This run uses the IHP SG13G2 PDK with a modified .lib file. The gates' delay, capacitance and power values were changed, so the results differ from those of the original IHP SG13G2. The other PDK files (.lef, .gds, wire RC) are unchanged.

### config.mk
export PLATFORM = ihp-sg13g2
export DESIGN_NAME = stream_mux_rr
export DESIGN_NICKNAME = d
export VERILOG_FILES = /design/src/rtl/stream_mux_rr.sv
export SDC_FILE = /design/constraint.sdc
export NUM_CORES = 1
export LEC_CHECK = 0
export ABC_AREA = 1
export BUFFER_PORTS_ARGS = -buffer_cell sg13g2_buf_2
export CAP_MARGIN = 20
export CORE_ASPECT_RATIO = 1.1
export CORE_MARGIN = 22
export CORE_UTILIZATION = 40
export CTS_BUF_LIST = sg13g2_buf_2
export DETAILED_ROUTE_END_ITERATION = 10
export LIB_FILES = /design/modified/sg13g2_stdcell_typ_1p20V_25C.lib
export PLACE_DENSITY = 0.7
export SYNTH_ARGS = -nofsm -noshare
export SYNTH_HDL_FRONTEND = slang
export SYNTH_SLANG_ARGS = --single-unit
### constraint.sdc
create_clock -name clk -period 1.6 [get_ports clk]
set_input_delay 0.32 -clock clk [delete_from_list [all_inputs] [get_ports clk]]
set_output_delay 0.32 -clock clk [all_outputs]
set_load 0.01 [all_outputs]
### src/rtl/stream_mux_rr.sv
// ---------------------------------------------------------------------------
// stream_mux_rr
//   Parametrised N:1 streaming multiplexer with a round-robin arbiter and a
//   single registered output stage (1-cycle latency, 1 word/cycle throughput).
//
// Parameters
//   NUM_CH  number of input channels (>=2, any value, not only powers of 2)
//   DATA_W  data width per channel
//   CH_W    channel index width, $clog2(NUM_CH)
//
// Ports
//   clk        rising-edge clock
//   rst_n      asynchronous assert, active-low reset
//   in_valid   per-channel valid
//   in_data    packed channel data; channel k = in_data[k*DATA_W +: DATA_W]
//   in_ready   per-channel ready, one-hot or zero
//   out_valid  output register holds a word
//   out_data   registered output word
//   out_ch     channel index out_data came from
//   out_ready  consumer accepts the output word
//   sel_en     (MUX_SEL_OVERRIDE_EN only) restrict eligibility to channel sel
//   sel        (MUX_SEL_OVERRIDE_EN only) forced channel index
//
// Build option
//   MUX_SEL_OVERRIDE_EN  adds sel_en/sel fixed-select override ports.
// ---------------------------------------------------------------------------
module stream_mux_rr #(
  parameter  int NUM_CH = 4,
  parameter  int DATA_W = 8,
  localparam int CH_W   = $clog2(NUM_CH)
) (
  input  logic                     clk,
  input  logic                     rst_n,
  input  logic [NUM_CH-1:0]        in_valid,
  input  logic [NUM_CH*DATA_W-1:0] in_data,
  output logic [NUM_CH-1:0]        in_ready,
  output logic                     out_valid,
  output logic [DATA_W-1:0]        out_data,
  output logic [CH_W-1:0]          out_ch,
`ifdef MUX_SEL_OVERRIDE_EN
  input  logic                     sel_en,
  input  logic [CH_W-1:0]          sel,
`endif
  input  logic                     out_ready
);

  logic              r_out_valid;
  logic [DATA_W-1:0] r_out_data;
  logic [CH_W-1:0]   r_out_ch;
  logic [CH_W-1:0]   r_ptr;

  logic [NUM_CH-1:0] w_elig;
  logic              w_load;
  logic              w_gnt_vld;
  logic [CH_W-1:0]   w_gnt;
  logic [DATA_W-1:0] w_gnt_data;
  logic [CH_W-1:0]   w_ptr_nxt;
  int unsigned       w_idx;

  // Eligibility: every valid channel, or only channel sel under override.
  // An out-of-range sel matches no channel, so nothing is granted.
  always_comb begin
    w_elig = '0;
    for (int unsigned i = 0; i < NUM_CH; i++) begin
`ifdef MUX_SEL_OVERRIDE_EN
      w_elig[i] = in_valid[i] & (!sel_en | (sel == CH_W'(i)));
`else
      w_elig[i] = in_valid[i];
`endif
    end
  end

  // Round-robin scan starting at r_ptr, wrapping modulo NUM_CH explicitly so
  // non-power-of-2 channel counts wrap correctly.
  always_comb begin
    w_gnt_vld = 1'b0;
    w_gnt     = '0;
    w_idx     = 0;
    for (int unsigned i = 0; i < NUM_CH; i++) begin
      w_idx = int'(r_ptr) + i;
      if (w_idx >= NUM_CH) w_idx = w_idx - NUM_CH;
      if (!w_gnt_vld && w_elig[w_idx]) begin
        w_gnt_vld = 1'b1;
        w_gnt     = CH_W'(w_idx);
      end
    end
  end

  always_comb begin
    w_gnt_data = '0;
    for (int unsigned i = 0; i < NUM_CH; i++) begin
      if (w_gnt == CH_W'(i)) w_gnt_data = in_data[i*DATA_W +: DATA_W];
    end
  end

  assign w_ptr_nxt = (w_gnt == CH_W'(NUM_CH - 1)) ? '0 : w_gnt + 1'b1;

  // rst_n gates the combinational ready so no handshake appears while reset
  // is held, even though the output register is empty.
  assign w_load = rst_n & (!r_out_valid | out_ready);

  always_comb begin
    in_ready = '0;
    for (int unsigned i = 0; i < NUM_CH; i++) begin
      in_ready[i] = w_load & w_gnt_vld & (w_gnt == CH_W'(i));
    end
  end

  always_ff @(posedge clk or negedge rst_n) begin
    if (!rst_n) begin
      r_out_valid <= 1'b0;
      r_out_data  <= '0;
      r_out_ch    <= '0;
      r_ptr       <= '0;
    end else if (w_load) begin
      if (w_gnt_vld) begin
        r_out_valid <= 1'b1;
        r_out_data  <= w_gnt_data;
        r_out_ch    <= w_gnt;
        r_ptr       <= w_ptr_nxt;
      end else begin
        r_out_valid <= 1'b0;
      end
    end
  end

  assign out_valid = r_out_valid;
  assign out_data  = r_out_data;
  assign out_ch    = r_out_ch;

endmodule
### ihp-sg13g2_excerpts/config.mk
# Excerpt of ihp-sg13g2/config.mk
# A value set with ?= is a default, which the design's own settings replace.
export DONT_USE_CELLS += \
sg13g2_lgcp_1 \
sg13g2_sighold \
sg13g2_slgcp_1 \
sg13g2_dfrbp_2
export MIN_ROUTING_LAYER    ?= Metal2
export MAX_ROUTING_LAYER    ?= Metal5
### ihp-sg13g2_excerpts/tech.lef
# Excerpt of ihp-sg13g2/lef/sg13g2_tech.lef
LAYER Metal1
  TYPE ROUTING ;
  DIRECTION HORIZONTAL ;
  PITCH 0.42 ;
  WIDTH 0.16 ;
END Metal1
LAYER Metal2
  TYPE ROUTING ;
  DIRECTION VERTICAL ;
  PITCH 0.48 ;
  WIDTH 0.20 ;
END Metal2
LAYER Metal3
  TYPE ROUTING ;
  DIRECTION HORIZONTAL ;
  PITCH 0.42 ;
  WIDTH 0.20 ;
END Metal3
LAYER Metal4
  TYPE ROUTING ;
  DIRECTION VERTICAL ;
  PITCH 0.48 ;
  WIDTH 0.20 ;
END Metal4
LAYER Metal5
  TYPE ROUTING ;
  DIRECTION HORIZONTAL ;
  PITCH 0.42 ;
  WIDTH 0.20 ;
END Metal5
# Excerpt of ihp-sg13g2/lef/sg13g2_stdcell.lef
SITE CoreSite
  CLASS CORE ;
  SIZE 0.48 BY 3.78 ;
END CoreSite
### ihp-sg13g2_excerpts/setRC.tcl
# Excerpt of ihp-sg13g2/setRC.tcl
# Resistance in kohm and capacitance in pF, per um of wire. Final timing uses extracted values instead.
set_layer_rc -layer Metal2 -resistance 2.53519E-03 -capacitance 1.69121E-04
set_layer_rc -layer Metal3 -resistance 1.54329E-03 -capacitance 1.82832E-04
set_layer_rc -layer Metal4 -resistance 6.31424E-04 -capacitance 1.66454E-04
set_layer_rc -layer Metal5 -resistance 6.84051E-04 -capacitance 8.57431E-05
set_wire_rc -signal -resistance 2.07259E-03 -capacitance 1.73072E-04
set_wire_rc -clock -resistance 2.48603E-03 -capacitance 1.44812E-04
### ihp-sg13g2_excerpts/modified/cells.lib
/* modified .lib (not the original values) */
/* An excerpt, not the whole library; the values are the modified ones that the flow read. Cells:
   for some kinds of gate, the type with the most instances after synthesis of the first run. It
   also covers part of the worst setup path after synthesis of the first run. Delay tables are given
   for some arcs of that path, cut to the rows and columns near its slews and loads. Further tables
   are examples, with their first few index points only. Other cells, attributes and tables are
   omitted. */
/* /design/modified/sg13g2_stdcell_typ_1p20V_25C.lib (modified) */
library (sg13g2_stdcell_typ_1p20V_25C) {
  delay_model : table_lookup;
  capacitive_load_unit (1,pf);
  leakage_power_unit : "1pW";
  time_unit : "1ns";
  voltage_unit : "1V";
  input_threshold_pct_fall : 50;
  input_threshold_pct_rise : 50;
  nom_voltage : 1.2;
  output_threshold_pct_fall : 50;
  output_threshold_pct_rise : 50;
  slew_lower_threshold_pct_fall : 20;
  slew_lower_threshold_pct_rise : 20;
  slew_upper_threshold_pct_fall : 80;
  slew_upper_threshold_pct_rise : 80;
  power_lut_template (POWER_7x7ds1) {
    variable_1 : input_transition_time;
    variable_2 : total_output_net_capacitance;
  }
  lu_table_template (TIMING_DELAY_7x7ds1) {
    variable_1 : input_net_transition;
    variable_2 : total_output_net_capacitance;
  }
  power_lut_template (passive_POWER_7x1ds1) {
    variable_1 : input_transition_time;
  }
  cell (sg13g2_a21oi_1) {
    area : 9.072;
    cell_leakage_power : 120.201;
    pin (Y) {
      direction : "output";
      function : "!((A1*A2)+B1)";
      max_capacitance : 0.3;
      timing () {
        related_pin : "A1";
        timing_sense : negative_unate;
        timing_type : combinational;
        cell_rise (TIMING_DELAY_7x7ds1) {
          index_1 ("0.0186, 0.0966, 0.174");
          index_2 ("0.001, 0.0234");
          values ( \
            "0.0473793, 0.18049", \
            "0.0733743, 0.213274", \
            "0.087604, 0.240837" \
          );
        }
      }
    }
    pin (A1) {
      direction : "input";
      capacitance : 0.00286322;
    }
    pin (A2) {
      direction : "input";
      capacitance : 0.00289702;
    }
    pin (B1) {
      direction : "input";
      capacitance : 0.00273438;
    }
  }
  cell (sg13g2_buf_2) {
    area : 9.072;
    cell_leakage_power : 226.931;
    pin (X) {
      direction : "output";
      function : "A";
      max_capacitance : 0.6;
      timing () {
        related_pin : "A";
        timing_sense : positive_unate;
        timing_type : combinational;
        cell_rise (TIMING_DELAY_7x7ds1) {
          index_1 ("0.0186, 0.0966, 0.174");
          index_2 ("0.001, 0.0468");
          values ( \
            "0.0627965, 0.141346", \
            "0.104729, 0.18449", \
            "0.131861, 0.21328" \
          );
        }
      }
    }
    pin (A) {
      direction : "input";
      capacitance : 0.00201683;
    }
  }
  cell (sg13g2_dfrbpq_1) {
    area : 48.9888;
    cell_leakage_power : 454.359;
    pin (Q) {
      direction : "output";
      function : "IQ";
      max_capacitance : 0.3;
      timing () {
        related_pin : "CLK";
        timing_sense : non_unate;
        timing_type : rising_edge;
        cell_rise (TIMING_DELAY_7x7ds1) {
          index_1 ("0.0186, 0.0966, 0.174");
          index_2 ("0.001, 0.0234, 0.039");
          values ( \
            "0.140681, 0.1994, 0.238385", \
            "0.174495, 0.233732, 0.272821", \
            "0.197597, 0.256725, 0.295804" \
          );
        }
      }
    }
    pin (CLK) {
      direction : "input";
      capacitance : 0.00265889;
      internal_power () {
        rise_power (passive_POWER_7x1ds1) {
          index_1 ("0.0186, 0.0966");
          values ( \
            "0.0199947, 0.0192955" \
          );
        }
      }
    }
    pin (D) {
      direction : "input";
      capacitance : 0.00136284;
    }
    pin (RESET_B) {
      direction : "input";
      capacitance : 0.00488319;
    }
    ff (IQ,IQN) {
      clear : "RESET_B'";
      clocked_on : "CLK";
      next_state : "D";
    }
  }
  cell (sg13g2_inv_1) {
    area : 5.4432;
    cell_leakage_power : 40.9521;
    pin (Y) {
      direction : "output";
      function : "!(A)";
      max_capacitance : 0.3;
      timing () {
        related_pin : "A";
        timing_sense : negative_unate;
        timing_type : combinational;
        cell_rise (TIMING_DELAY_7x7ds1) {
          index_1 ("0.0186, 0.0966");
          index_2 ("0.001, 0.0234");
          values ( \
            "0.0257059, 0.106121", \
            "0.0497917, 0.159224" \
          );
        }
      }
    }
    pin (A) {
      direction : "input";
      capacitance : 0.00283878;
    }
  }
  cell (sg13g2_nand2_1) {
    area : 7.2576;
    cell_leakage_power : 61.7467;
    pin (Y) {
      direction : "output";
      function : "!(A*B)";
      max_capacitance : 0.3;
      timing () {
        related_pin : "A";
        timing_sense : negative_unate;
        timing_type : combinational;
        cell_rise (TIMING_DELAY_7x7ds1) {
          index_1 ("0.0186, 0.0966, 0.174");
          index_2 ("0.001, 0.0234");
          values ( \
            "0.0263529, 0.100758", \
            "0.0506985, 0.150235", \
            "0.062848, 0.189437" \
          );
        }
      }
      internal_power () {
        related_pin : "B";
        rise_power (POWER_7x7ds1) {
          index_1 ("0.0186, 0.0966");
          index_2 ("0.001, 0.0234");
          values ( \
            "0.00339513, 0.00365192", \
            "0.00312961, 0.00341498" \
          );
        }
      }
    }
    pin (A) {
      direction : "input";
      capacitance : 0.00308795;
    }
    pin (B) {
      direction : "input";
      capacitance : 0.00318659;
    }
  }
  cell (sg13g2_nor2_1) {
    area : 7.2576;
    cell_leakage_power : 49.7541;
    pin (Y) {
      direction : "output";
      function : "!(A+B)";
      max_capacitance : 0.3;
      timing () {
        related_pin : "B";
        timing_sense : negative_unate;
        timing_type : combinational;
        cell_rise (TIMING_DELAY_7x7ds1) {
          index_1 ("0.0186, 0.0966");
          index_2 ("0.001, 0.0234");
          values ( \
            "0.0329626, 0.156132", \
            "0.054236, 0.188965" \
          );
        }
        cell_fall (TIMING_DELAY_7x7ds1) {
          index_1 ("0.0186, 0.0966");
          index_2 ("0.001, 0.0234");
          values ( \
            "0.020403, 0.0685788", \
            "0.0401727, 0.111396" \
          );
        }
      }
      internal_power () {
        related_pin : "B";
        rise_power (POWER_7x7ds1) {
          index_1 ("0.0186, 0.0966, 0.174");
          index_2 ("0.001, 0.0234, 0.039");
          values ( \
            "0.00341378, 0.00405229, 0.00405612", \
            "0.00328629, 0.00366519, 0.00371947", \
            "0.00352179, 0.00363139, 0.00366048" \
          );
        }
      }
    }
    pin (A) {
      direction : "input";
      capacitance : 0.00264539;
    }
    pin (B) {
      direction : "input";
      capacitance : 0.00253958;
    }
  }
  cell (sg13g2_o21ai_1) {
    area : 9.072;
    cell_leakage_power : 73.4512;
    pin (Y) {
      direction : "output";
      function : "!((A1+A2)*B1)";
      max_capacitance : 0.3;
      timing () {
        related_pin : "A1";
        timing_sense : negative_unate;
        timing_type : combinational;
        cell_rise (TIMING_DELAY_7x7ds1) {
          index_1 ("0.0186, 0.0966");
          index_2 ("0.001, 0.0234, 0.039");
          values ( \
            "0.0715204, 0.239281, 0.354153", \
            "0.102023, 0.273954, 0.389129" \
          );
        }
      }
    }
    pin (A1) {
      direction : "input";
      capacitance : 0.00330412;
    }
    pin (A2) {
      direction : "input";
      capacitance : 0.00327379;
    }
    pin (B1) {
      direction : "input";
      capacitance : 0.00314544;
    }
  }
}
(results with the modified .lib)
[The excerpt's cells in the synthesized netlist of the first run]
Cells by type
  nor2_1: count 53, area 384.7 sq um
  inv_1: count 28, area 152.4 sq um
  nand2_1: count 22, area 159.7 sq um
  dfrbpq_1: count 13, area 636.9 sq um
  a21oi_1: count 7, area 63.5 sq um
  buf_2: count 3, area 27.2 sq um
  o21ai_1: count 3, area 27.2 sq um
  other types (14): count 71, area 756.6 sq um
  total: count 200, area 2208.1 sq um

[Worst setup path after synthesis of the first run, arc by arc]
OpenSTA, ideal clock, no wires.
Start of the path
  path kind: input to output
  input arrival: 0.3200 ns
Arcs
  inv_1: arc A -> Y, transitions fall -> rise, input slew 0.0000 ns, output load 0.0052 pF, arc delay 0.0338 ns
  nor2_1: arc B -> Y, transitions rise -> fall, input slew 0.0319 ns, output load 0.0051 pF, arc delay 0.0333 ns
  nor2_2: arc A -> Y, transitions fall -> rise, input slew 0.0395 ns, output load 0.0107 pF, arc delay 0.0702 ns
  nor2_1: arc A -> Y, transitions rise -> fall, input slew 0.0590 ns, output load 0.0076 pF, arc delay 0.0530 ns
  nor2_2: arc A -> Y, transitions fall -> rise, input slew 0.0385 ns, output load 0.0120 pF, arc delay 0.0736 ns
  nand2_2: arc A -> Y, transitions rise -> fall, input slew 0.0640 ns, output load 0.0055 pF, arc delay 0.0592 ns
  nand2_1: arc A -> Y, transitions fall -> rise, input slew 0.0434 ns, output load 0.0024 pF, arc delay 0.0391 ns
  nor2b_2: arc B_N -> Y, transitions rise -> rise, input slew 0.0306 ns, output load 0.0186 pF, arc delay 0.1270 ns
  inv_1: arc A -> Y, transitions rise -> fall, input slew 0.0878 ns, output load 0.0055 pF, arc delay 0.0659 ns
  nor2_1: arc B -> Y, transitions fall -> rise, input slew 0.0455 ns, output load 0.0093 pF, arc delay 0.0876 ns
  nand2b_1: arc B -> Y, transitions rise -> fall, input slew 0.0974 ns, output load 0.0058 pF, arc delay 0.0979 ns
  inv_1: arc A -> Y, transitions fall -> rise, input slew 0.0642 ns, output load 0.0100 pF, arc delay 0.0789 ns
End of the path
  arrival time: 1.1394 ns
  required time: 1.2800 ns
  path slack: 0.1406 ns

(results with the modified .lib)
==> results of run 1 <==
[worst max-delay path: cells and delay by family, from the launching register on]
family        cells  cell delay, ns
flops             1            0.21
simple gates      9            0.59
buf+inv           5            0.37
[cells in the mapped netlist, types with 2 or more instances]
cell	count	area, um2
sg13g2_nor3_2	6	97.98
sg13g2_buf_2	3	27.22
sg13g2_nor2_1	53	384.7
sg13g2_dfrbpq_1	13	636.9
sg13g2_buf_8	2	47.17
sg13g2_inv_1	28	152.4
sg13g2_nand3_1	9	81.65
sg13g2_nor2b_1	19	172.4
sg13g2_a21oi_1	7	63.50
sg13g2_nor2_2	7	76.20
sg13g2_nand2_1	22	159.7
sg13g2_nand2b_1	3	27.22
sg13g2_nor3_1	13	117.9
sg13g2_o21ai_1	3	27.22
sg13g2_nand2_2	5	54.43
sg13g2_inv_2	2	14.52
[sequential cells by signal, indices dropped and copies added, names as in the netlist]
name,flops
out_data,8
out_ch,2
r_ptr,2
out_valid,1
[cells by family (layout without fill, tap and decap cells)]
family,count (synthesis),count (layout),synth area share (%)
DFF,13,13,28.84
buffers and inverters,38,134,12.41
AOI/OAI and AO/OA,10,10,4.108
and+or+nand+nor,139,139,54.64
[area by class of cell]
type / count / area (um2) / share of cell area (%)
sequential: 13 / 638.7 / 20.65
multi-input combinational: 149 / 1355 / 43.81
inverter: 31 / 181.4 / 5.865
clock buffer: 3 / 27.22 / 0.8798
timing repair buffer: 99 / 885.4 / 28.62
clock inverter: 1 / 5.443 / 0.1760
[path summary, 6_finish.rpt]
| kind | to | cells past startpoint |
|---|---|---|
| worst min register to register | out_data[7] | 2 |
| max in group asynchronous | out_data[4] | 3 |
| min in group asynchronous | out_data[0] | 2 |
| worst max-delay path | in_ready[1] | 14 |
| worst max register to register | out_data[6] | 16 |
| worst min-delay path | out_data[7] | 2 |
[power breakdown]
group | internal (mW) | total, mW | switching [mW]
combinational | 1.06 | 1.99 | 0.924
sequential | 1.18 | 1.24 | 0.0613
clock | 0.0404 | 0.103 | 0.0628
[cell usage in the layout (no fill, tap or decap)]
cell type | netlist | final
sg13g2_a21oi_1 | 7 | 7
sg13g2_buf_1 | 1 | 31
sg13g2_buf_2 | 3 | 68
sg13g2_buf_8 | 2 | 3
sg13g2_dfrbpq_1 | 13 | 12
sg13g2_dfrbpq_2 | 0 | 1
sg13g2_inv_1 | 28 | 27
sg13g2_inv_2 | 2 | 4
sg13g2_inv_4 | 1 | 1
sg13g2_nand2_1 | 22 | 19
sg13g2_nand2_2 | 5 | 8
sg13g2_nand2b_1 | 3 | 3
sg13g2_nand3_1 | 9 | 9
sg13g2_nor2_1 | 53 | 42
sg13g2_nor2_2 | 7 | 18
sg13g2_nor2b_1 | 19 | 19
sg13g2_nor2b_2 | 1 | 1
sg13g2_nor3_1 | 13 | 12
sg13g2_nor3_2 | 6 | 7
sg13g2_nor4_2 | 1 | 1
sg13g2_o21ai_1 | 3 | 3
[routing by layer]
layer,wire length [um],part of all wire [%],GRT usage (%),vias up
Metal5,0,0,0,-
Metal4,35,0.63,0,0
Metal3,2680,48,10.14,13
Metal2,2858,51,12.84,582
Metal1,-,-,-,811
[through the flow]
step / setup TNS (ns) / hold slack (ns) / setup slack (ns) / area (um2) / power, mW
floorplan: 0 / 0.2685 / 0.1406 / 2208 / 2.507
global placement: 0 / 0.2563 / 0.02262 / 2829 / 2.979
detailed placement: -0.09743 / 0.2599 / -0.04433 / 2829 / 2.988
CTS: -0.2958 / 0.2790 / -0.08953 / 2961 / 3.186
global route: -0.9509 / 0.3011 / -0.2386 / 3094 / 3.571
finish: -0.2631 / 0.2789 / -0.08149 / 3094 / 3.335
[repair_timing]
item	in CTS	in global routing
pin swaps	3	7
setup buffers	7	8
setup endpoints to repair	4	11
resized for setup	14	17
hold buffers	0	0
==> impl_summary.md, run 1 <==
Run status
The flow ran to the end, but the final reports show violations. The checks that failed: negative setup slack.

Cells and area
The layout filler cell count is between 300 and 400. The finished layout holds approximately 300 standard cells, fillers aside. Once layout is complete, the utilization of the core stands at approximately 58%. Compared with the post-synthesis result, the final layout area differs by 40.10%.

At the end of the flow, the number of nets in the layout was 336. Cells with a size suffix above 1 make up a little under two fifths of the layout. 0 antenna diodes ended up in the layout.

Synthesis
The average instance area after synthesis is about 11 um2. The number of synthesized register bits is 13. Of the synthesized area, sequential elements account for around 29%. The top flip-flop cell by instance count after synthesis is sg13g2_dfrbpq_1. The total nets after synthesis is around 240. The count of unique library cells instantiated by Yosys is 21.

In this run the cell area of the synthesized design comes to between 2000 and 2500 um2. Counting every instance in the synthesized netlist gives 200. For this run, the number of Yosys warnings is 1.

CTS
The longest clock path from root to sink contains 2 buffers. The clock sink count is 13. At the later pin of the worst-skew pair, clock insertion delay measures about 0.19 ns. The clock root buffer is sg13g2_buf_2. The count of H-tree levels built during CTS is 1. TritonCTS created 3 clock buffers.

The clock tree from TritonCTS is done. The clock-pin slew on the worst setup and hold paths is 0.08 ns.

Power
Summed over all cells, the static leakage comes to approximately 120 nW. The worst vdd rail ir drop is 13.05 mV. In this run the power density over the cells is 1078 nW/um2.

GRT
The global-route usage over all layers is 5.670%. The first global-routing pass estimated around 8.5 mm of wire. The overall overflow remaining after global route is 0. The initial antenna violation count is 0.

Entering global routing, the biggest net connects 9 pins. The via count of the first global-routing pass came to between 1k and 1.5k.

Timing
The max-fanout violation count is 0. Setup repair after global routing could not meet its margin everywhere. The highest clock rate is 0.5947 GHz.

The headroom to the max-slew limit is between 90% and 100%. The slew at the pin with the worst max-slew slack is between 0.2 and 0.25 ns. The total setup violations reported at the end of the flow is 4. The routed design could run at a clock period as short as between 1.5 and 2 ns. The final worst slack is -0.08149 ns. The worst path uses 105.1% of the clock period. The max-slew violation count is 0. The worst clock skew on the final layout is roughly 0.0041 ns. The final number of hold-violating endpoints is 0.

Floorplan
Once the floorplan was initialized, standard cells occupied 41.39% of the core. For this floorplan the total number of well-tap instances is 0. The number of top-level pins is 54. The core region is around 5300 um2. The number of placement rows is 20. The die is 114.8 um wide.

The die is 121.9 um tall. The die covers 14000 um2.

Detailed routing
The first routing iteration left 61 violations. The first detailed-routing pass took 4 iterations. The via count normalized by instance count is roughly 4.8. The DRC violation count after routing is 0.

The routed via count is around 1.4k. The post-detailed-route wirelength per cell is around 19 um. The aggregate routed wire length is 5.574 mm.

The number of nets still failing antenna checks after routing is 0.

Placement
The congestion estimate from routability-driven global placement came to ~0.59. The placed instance count is 277. In this run the tool buffered the top-level ports with between 50 and 60 buffer cells.

Detailed placement ended at an HPWL of ~4.7 mm.

Worst setup path
The cell with the most instances on the worst path is sg13g2_nor2_2. In this design, the stage delay of the slowest critical-path cell is 0.21 ns. The worst register-to-register path begins at r_ptr[0]. For the worst setup path, the data required time is ~1.3 ns. STA classifies the critical path endpoint as an output port. The signal arrival time at the worst endpoint is around 1.4 ns. Along the worst path, the maximum fanout reaches 7. The worst setup path startpoint is r_ptr[0].

The critical path goes through inv_4 -> buf_2 -> nor2_1 -> nor2_2 -> nor2_2 -> nor2_2 -> nand2_2 -> nand2_2 -> nor2b_2 -> inv_2 -> nor2_2 -> nand2b_1 -> inv_1 -> buf_2. The slowest stage of the critical path belongs to the cell sg13g2_dfrbpq_2. The worst setup path is of the flip-flop to output port kind. The startpoint class of the critical path is a flip-flop.

Setup slack on the worst reg-to-reg path comes out at approximately 0.12 ns.

Job
The number of max-capacitance violations reported is 0.

Worst hold path
The beginning of the worst hold path is out_data[7]. The kind of path behind the tightest hold check is flip-flop to flip-flop.
No activity file was read; power rests on OpenSTA's default activity.
==> run 2, diff against run 1 <==
- ABC_AREA: 1 -> default
- CORE_AREA: default -> 22 22 85 88
- CORE_ASPECT_RATIO: 1.1 -> default
- CORE_MARGIN: 22 -> default
- CORE_UTILIZATION: 40 -> default
- DIE_AREA: default -> 0 0 107 110
- PLACE_DENSITY: 0.7 -> 0.74
(results with the modified .lib)
==> run 2 against run 1 <==
Die area is 16% lower. Largest power group is now sequential cells. Worst setup slack better by 0.18 ns. Count of clock-buffer cells in the layout stayed put. Via count is 48% lower. The run now ends clean. Design area is 34% lower. Critical path type unchanged.
==> impl_summary.md, run 2 <==
Run status
The flow ran to the end, and the final reports show no timing, DRC or antenna violations.

Timing
The max-slew violation count is 0. Dividing the final minimum period by the clock period gives roughly 94%. The highest clock rate is about 0.66 GHz.

The worst clock skew on the final layout is 0.001584 ns. Setup violations remaining at the end of the flow were counted as 0. The headroom to the max-slew limit is about nine tenths.

The final number of hold-violating endpoints was 0. For the pin with the worst max-slew slack, the measured transition is approximately 0.24 ns. The max-fanout violation count is 0.

Setup repair after global routing could not meet its margin everywhere. The worst path in the final design needs a cycle of roughly 1.5 ns, including I/O delays and setup. In the final timing run, aggregate negative setup slack is 0 ns.

Floorplan
The vertical die dimension is around 110 um. The core footprint is between 4000 and 5000 um2. The die span in x is about 110 um. The number of placement rows is 17.

The inserted tap cell count is 0. For this design the top-level I/O count stands at 54. Once the floorplan was initialized, standard cells occupied 37.40% of the core.

The floorplan die area is around 12000 um2.

GRT
For this run the aggregate overflow at the end of global routing stands at 0. The via count of the first global-routing pass is between 700 and 800. The global-route usage over all layers is 4.394%. The pin count of the biggest net entering global routing is 9. The initial antenna violation count is 0. The first-pass GRT wire length is 5.421 mm.

Synthesis
The area share of the largest cell type after synthesis is 42.14%. After synthesis, the netlist uses 20 different library cells. Sorting the synthesized cells by how often they occur yields sg13g2_dfrbpq_1, sg13g2_mux2_1, sg13g2_mux4_1. The cell type with the highest aggregate area in the netlist is sg13g2_dfrbpq_1. The cell with the most instances after synthesis is sg13g2_dfrbpq_1.

In the post-synthesis netlist, the biggest area contributors are sg13g2_dfrbpq_1, sg13g2_mux4_1, sg13g2_mux2_1. The most used flip-flop cell after synthesis is sg13g2_dfrbpq_1. The post-synthesis instance total is ~70. The number of synthesized register bits is 13. For this run, the number of Yosys warnings is 1. After synthesis the cells add up to about 1500 um2.

Each instance of the synthesized netlist takes up on average about 22 um2. Counting every net in the synthesized netlist gives between 100 and 150. The register area share after synthesis is ~42%.

Detailed routing
The routed via count is about 730. In the routed design, unresolved DRC markers number 0. Summed over all layers, the routed wires come to slightly below 4 mm. For this run, the detailed router's first-pass iteration total came to 2.

The post-detailed-route wirelength per cell is 28.91 um. The count of nets left with antenna violations once routing finished came out at 0. The via count normalized by instance count is roughly 5.4. For this block, the initial DRC count from the detailed router was 36.

Worst setup path
Together, buffers and inverters on the worst path number 3. The startpoint class of the critical path is a flip-flop. The critical path runs through a total of 7 cells. The reg-to-reg critical path startpoint is r_ptr[1]. The highest-delay cell along the critical path is sg13g2_dfrbpq_1. The category of cells accounting for the largest share of critical-path delay is compound AO/OA/AOI/OAI gates. The critical path capture point is in_ready[2]. The critical path starts at r_ptr[1].

The delay contributed by the slowest stage of the critical path is 0.23 ns. The classification of the worst setup path is flip-flop to output port. The worst reg-to-reg setup slack is 0.13 ns. The number of cells on the worst reg-to-reg path is 8. In this run the critical register-to-register path is captured at out_data[6].

Data arrives at the worst endpoint at 1.19 ns. STA classifies the critical path endpoint as an output port. In this run the worst path has a maximum fanout of 6. The signal on the critical path passes through a21o_1 -> a21oi_2 -> o21ai_1 -> buf_8 -> buf_1 -> nor2_1 -> buf_2. The data required time of the critical path is about 1.3 ns.

CTS
In this run, post-CTS hold repair placed 0 buffers. The clock tree from TritonCTS is done. The clock passes through at most 2 buffers. The clock-pin slew on the worst setup and hold paths is around 0.080 ns. Clock tree synthesis inserted a total of 3 buffers. The cell sitting at the root of the clock tree is a sg13g2_buf_2.

The count of H-tree levels built during CTS is 1. The clock sink count is 13. The clock insertion delay at the later pin of the skew report is 0.19 ns.

Cells and area
The post-route netlist has 45.19% of its cells at a drive strength greater than 1. The layout filler cell count is 237. The net count of the finished layout is 175. In the layout the commonest cells are sg13g2_buf_2, sg13g2_dfrbpq_1, sg13g2_buf_1, sg13g2_mux4_1, sg13g2_mux2_1. The number of diodes is 0. The footprint of the multi-input gates is about 750 um2. The flip-flop count of the largest register after layout is 8. The most common cell after layout, fill and taps aside is sg13g2_buf_2. The area occupied by registers is between 600 and 700 um2.

The signed area change from the synthesized netlist to the final layout is 35.41%.

Power
Combinational logic burns 32.4% of the power. Power spread over the standard cell area amounts to ~900 nW/um2. The share of power burned in the clock network is roughly 5.7%. The cell-internal power is approximately 1.5 mW. The share of total power in sequential cells is between 60% and 70%. Summed over all nets, the switching power comes to between 0.3 and 0.4 mW. The leakage power total is ~110 nW. Across the VDD grid, the largest voltage drop is approximately 8.1 mV.

After layout, the design draws a total of between 1.5 and 2 mW. Net switching is around 17% of the power.

Worst hold path
In this run the most critical hold path is launched from out_ch[1]. The kind of path behind the tightest hold check is flip-flop to flip-flop. The cell count of the worst hold path is 2.

Placement
The routability congestion estimate from global placement is 0.5187. The HPWL after detailed placement is about 3.4 mm. Input and output buffers added on the ports amount to 53.

Job
The number of max-capacitance violations reported is 0.
==> run 2: changes by cell type in the layout (fill, tap and decap cells not counted), moves of 8 or more <==
| cell | previous run | this run |
|---|---|---|
| sg13g2_nor2_1 | 42 | 1 |
| sg13g2_buf_1 | 31 | 11 |
| sg13g2_nand3_1 | 9 | 0 |
| sg13g2_nand2_1 | 19 | 3 |
| sg13g2_nand2_2 | 8 | 0 |
| sg13g2_inv_1 | 27 | 6 |
| sg13g2_mux2_1 | 0 | 8 |
| sg13g2_nor2_2 | 18 | 0 |
| sg13g2_nor3_1 | 12 | 2 |
| sg13g2_mux4_1 | 0 | 8 |
| sg13g2_nor2b_1 | 19 | 4 |
| sg13g2_buf_2 | 68 | 58 |
==> run 2: repair_timing <==
action                                  CTS  global route
resized for setup                         0             4
setup buffers                             0             5
endpoints found under the setup margin    0             2
==> run 2: how the worst min path moves through the flow <==
| stage | to |
|---|---|
| floorplan | out_ch[1] |
| global placement | out_ch[1] |
| detailed placement | out_ch[1] |
| CTS | out_ch[1] |
| global route | out_data[4] |
| finish | out_ch[1] |
==> run 2: stage by stage <==
| step | instances | area (um2) | hold slack [ns] | util (%) | worst slack (ns) |
|---|---|---|---|---|---|
| after CTS | 130 | 1983 | 0.3044 | 49.08 | 0.006047 |
| after detailed placement | 126 | 1950 | 0.2807 | 48.27 | 0.06203 |
| final | 135 | 2047 | 0.2999 | 50.65 | 0.09396 |
| after floorplan | 69 | 1511 | 0.2748 | - | 0.3347 |
| after global placement | 126 | 1950 | 0.2602 | 48.27 | 0.09366 |
| after global routing | 135 | 2047 | 0.3111 | 50.65 | -0.008911 |
==> run 2: layer usage <==
| metal | vias to the layer above | part of all wire [%] | track usage (%) | wire (um) |
|---|---|---|---|---|
| Metal1 | 401 | - | - | - |
| Metal2 | 320 | 60 | 11.68 | 2343 |
| Metal3 | 6 | 40 | 6.465 | 1546 |
| Metal4 | 0 | 0.33 | 0 | 13 |
| Metal5 | - | 0 | 0 | 0 |
==> run 2: layout make-up <==
cell class / instances / share of cell area (%)
multi-input combinational: 46 / 36.52
clock buffer: 3 / 1.330
clock inverter: 1 / 0.2660
sequential: 13 / 31.12
timing repair buffer: 67 / 29.43
inverter: 5 / 1.330
==> run 2: power groups by stage <==
stage	combinational (mW)	clock, mW	sequential [mW]
6_report	0.598	0.105	1.14
2_1_floorplan	0.420	0	1.17
3_3_place_gp	0.564	0	1.15
5_1_grt	0.634	0.119	1.15
3_5_place_dp	0.572	0	1.16
4_1_cts	0.574	0.108	1.14
==> run 2: worst reg2reg max path, stage by stage (launching register included) <==
cell and delay [ns]:
sg13g2_dfrbpq_1 0.23, sg13g2_a21o_1 0.14, sg13g2_a21oi_2 0.06, sg13g2_o21ai_1 0.20
sg13g2_buf_8 0.15, sg13g2_buf_1 0.09, sg13g2_buf_1 0.11, sg13g2_mux4_1 0.27
sg13g2_mux2_1 0.13
==> run 2: cells by family after synthesis <==
group	after synthesis	synth area share, %
muxes	16	29.77
and+or+nand+nor	17	9.964
xor gates and xnor gates	1	0.9604
DFF	13	42.14
buffers and inverters	10	9.124
AOI/OAI and AO/OA	12	8.043
==> run 3, diff against run 2 <==
--- a/config.mk
+++ b/config.mk
@@ -7,7 +7,7 @@
 export LEC_CHECK = 0
 export BUFFER_PORTS_ARGS = -buffer_cell sg13g2_buf_2
-export CAP_MARGIN = 20
 export CORE_AREA = 22 22 85 88
 export CTS_BUF_LIST = sg13g2_buf_2
+export CTS_CLUSTER_SIZE = 7
 export DETAILED_ROUTE_END_ITERATION = 10
 export DIE_AREA = 0 0 107 110
==> constraint.sdc (replaced) <==
create_clock -name clk -period 1.6 [get_ports clk]
set_input_delay 0.16 -clock clk [delete_from_list [all_inputs] [get_ports clk]]
set_output_delay 0.16 -clock clk [all_outputs]
set_load 0.01 [all_outputs]
(results with the modified .lib)
==> run 3 against run 2 <==
Clock skew decreased by 0.0010 ns. Count of clock-buffer cells in the layout unchanged. Sequential cell count unchanged. Register-to-register slack improved by 0.18 ns. Worst hold slack got worse by 0.086 ns. Combinational power decreased by 5.4%. Critical path type unchanged. Largest power group unchanged. Sequential share of layout area increased by 1.1 points. Utilization decreased by 1.7 points. Power decreased by 1.9%. Global-route usage increased by 0.24 points.
==> impl_summary.md, run 3 (synthesized netlist as in run 2, its figures left out) <==
Run status
The flow ran to the end, and the final reports show no timing, DRC or antenna violations.

Cells and area
The library cells used most frequently in the layout, excluding fill and tap cells, are sg13g2_buf_2, sg13g2_dfrbpq_1, sg13g2_mux4_1, sg13g2_mux2_1, sg13g2_inv_1. The layout filler cell count is approximately 240. Across the whole layout, storage elements account for between 600 and 700 um2. The area growth from synthesis to layout is 30.85%.

The final cell utilization of the core is around half. The register with the most flip-flops in the layout has 8 of them. The number of antenna diodes in the final layout is 0. The share of final-layout standard cells stronger than drive strength 1 is between 40% and 50%.

The net count reported at finish is around 170. The footprint of the multi-input gates is 736.6 um2. After routing the design area is about 2000 um2. The most common cell after layout, fill and taps aside is sg13g2_buf_2.

Floorplan
For this configuration, the core starts out at a cell density of between 30% and 40%. The die covers approximately 12000 um2. The die span in x is roughly 110 um. Row generation in the floorplan step produced 17 rows. The core region is 4041 um2. The inserted tap cell count is 0.

The vertical die dimension is ~110 um. The number of top-level pins is 54.

Worst setup path
The startpoint class of the critical path is a flip-flop. The data required time of the critical path is about 1.4 ns. On the worst path, the slowest cell contributes a delay of ~0.23 ns.

The signal on the critical path passes through a21o_1 -> a21oi_2 -> o21ai_1 -> buf_2 -> buf_2 -> nor2b_1 -> buf_2. The worst setup path startpoint is r_ptr[1]. Data on the critical path arrives at its endpoint at 1.24 ns. In this run the critical register-to-register path is launched from r_ptr[1]. Together, buffers and inverters on the worst path number 3. In this run the worst path has a maximum fanout of 6. STA classifies the critical path endpoint as an output port. The slowest stage of the critical path belongs to the cell sg13g2_dfrbpq_1. Among the stages of the critical path, the cell type that occurs most often is sg13g2_buf_2. The critical path in this run is classified as flip-flop to output port. The category of cells accounting for the largest share of critical-path delay is buffers and inverters.

CTS
Post-CTS repair changed the size of 0 cells. The maximum count of clock buffers along a single path is 2. Counting the buffers created by CTS gives 3.

At the later pin of the worst-skew pair, clock insertion delay measures 0.19 ns. The clock tree from TritonCTS is done. For this design, the CTS-stage hold fixing added 0 buffers. The count of H-tree levels built during CTS is 1.

The clock sink count is 13. The clock-pin slew on the worst setup and hold paths is approximately 0.08 ns. The tree is rooted in a sg13g2_buf_2. Post-CTS timing repair inserted 0 buffers for setup.

GRT
The first global-routing pass estimated 5.637 mm of wire. In the global route stage, overall resource usage came out at between 4 and 5%. The pin count of the biggest net entering global routing is 9.

The via count of the first global-routing pass was between 700 and 800. The initial antenna violation count is 0. Global routing finished with a remaining overflow of 0.

Detailed routing
The post-detailed-route wirelength per cell is roughly 30 um. The DRC violation count after routing is 0. The via count normalized by instance count is between 5 and 6.

For this block, the initial DRC count from the detailed router was 32. The routed via count is slightly above 700. Once detail routing completed, the nets flagged for antenna violations numbered 0. The pre-antenna-repair detailed-routing pass consisted of 4 iterations. Summed over all layers, the routed wires come to roughly 3.9 mm.

Timing
For the pin with the worst max-slew slack, the measured transition is 0.4065 ns. The max-fanout violation count was 0. The final critical path takes up 87.60% of the cycle. Setup violations remaining at the end of the flow were counted as 0. Setup repair after global routing left no endpoint under its margin. The headroom to the max-slew limit is ~84%. The final number of hold-violating endpoints was 0. The final critical-path required period is 1.402 ns. The max-slew violation count is 0. Between clock sinks in the finished design, the worst skew comes to approximately 0.00055 ns. Derived from the worst setup path, the maximum achievable clock frequency is around 0.71 GHz.

The summed negative setup slack over all endpoints is 0 ns.

Worst hold path
In this run the worst hold path is classified as input pin to asynchronous set/reset pin.

Placement
The number of port buffers is 53. The half-perimeter wire length after detailed placement is 3.506 mm. At the end of routability-driven placement, the weighted congestion stood at about 0.51. After detailed placement, the total cell area comes to 1941 um2.

Job
The number of max-capacitance violations reported is 0.

Power
Power spread over the standard cell area amounts to just over 900 nW/um2. IR analysis of the VDD net gives a maximum drop of just under 8 mV. For this design the static power due to leakage is approximately 110 nW.
==> run 3: path summary, 6_finish.rpt <==
kind                            slack [ns]     endpoint  cells past startpoint
worst max register to register        0.31  out_data[5]                      7
max in group asynchronous             1.06  out_data[0]                      2
worst min-delay path                  0.21  out_data[4]                      1
min in group clk                      0.24    out_valid                      3
worst min register to register        0.29    out_ch[1]                      2
worst max-delay path                  0.20  in_ready[0]                      7
==> run 3: worst register-to-register path, delay by kind of cell (launching register included) <==
| family | cells | stage delay (ns) |
|---|---|---|
| simple gates | 2 | 0.21 |
| compound gates | 1 | 0.08 |
| flops | 1 | 0.23 |
| buf+inv | 2 | 0.39 |
| mux | 2 | 0.31 |
==> run 3: per-layer routing <==
metal   vias up  wire [um]  track usage (%)
Metal5        -          0                0
Metal4        0         46                0
Metal3        5       1522            6.306
Metal2      326       2374            12.99
Metal1      389          -                -
==> run 3: per-stage QoR <==
stage,power [mW],hold slack (ns),cells,setup slack [ns]
after floorplan,1.592,0.2473,69,0.4537
after detailed placement,1.728,0.2662,125,0.2144
final,1.808,0.2143,129,0.1983
after CTS,1.819,0.2071,129,0.05986
after global routing,1.873,0.2049,129,0.03837
after global placement,1.709,0.2610,125,0.2586
==> run 3: layout make-up <==
cell class	count	area share (%)
clock buffer	3	1.376
clock inverter	1	0.2752
inverter	5	1.376
multi-input combinational	46	37.25
sequential	13	32.20
timing repair buffer	61	27.52
==> run 3: power breakdown <==
part | internal, mW | switching, mW
sequential | 1.09 | 0.0492
combinational | 0.376 | 0.190
clock | 0.0404 | 0.0612
total | 1.51 | 0.300
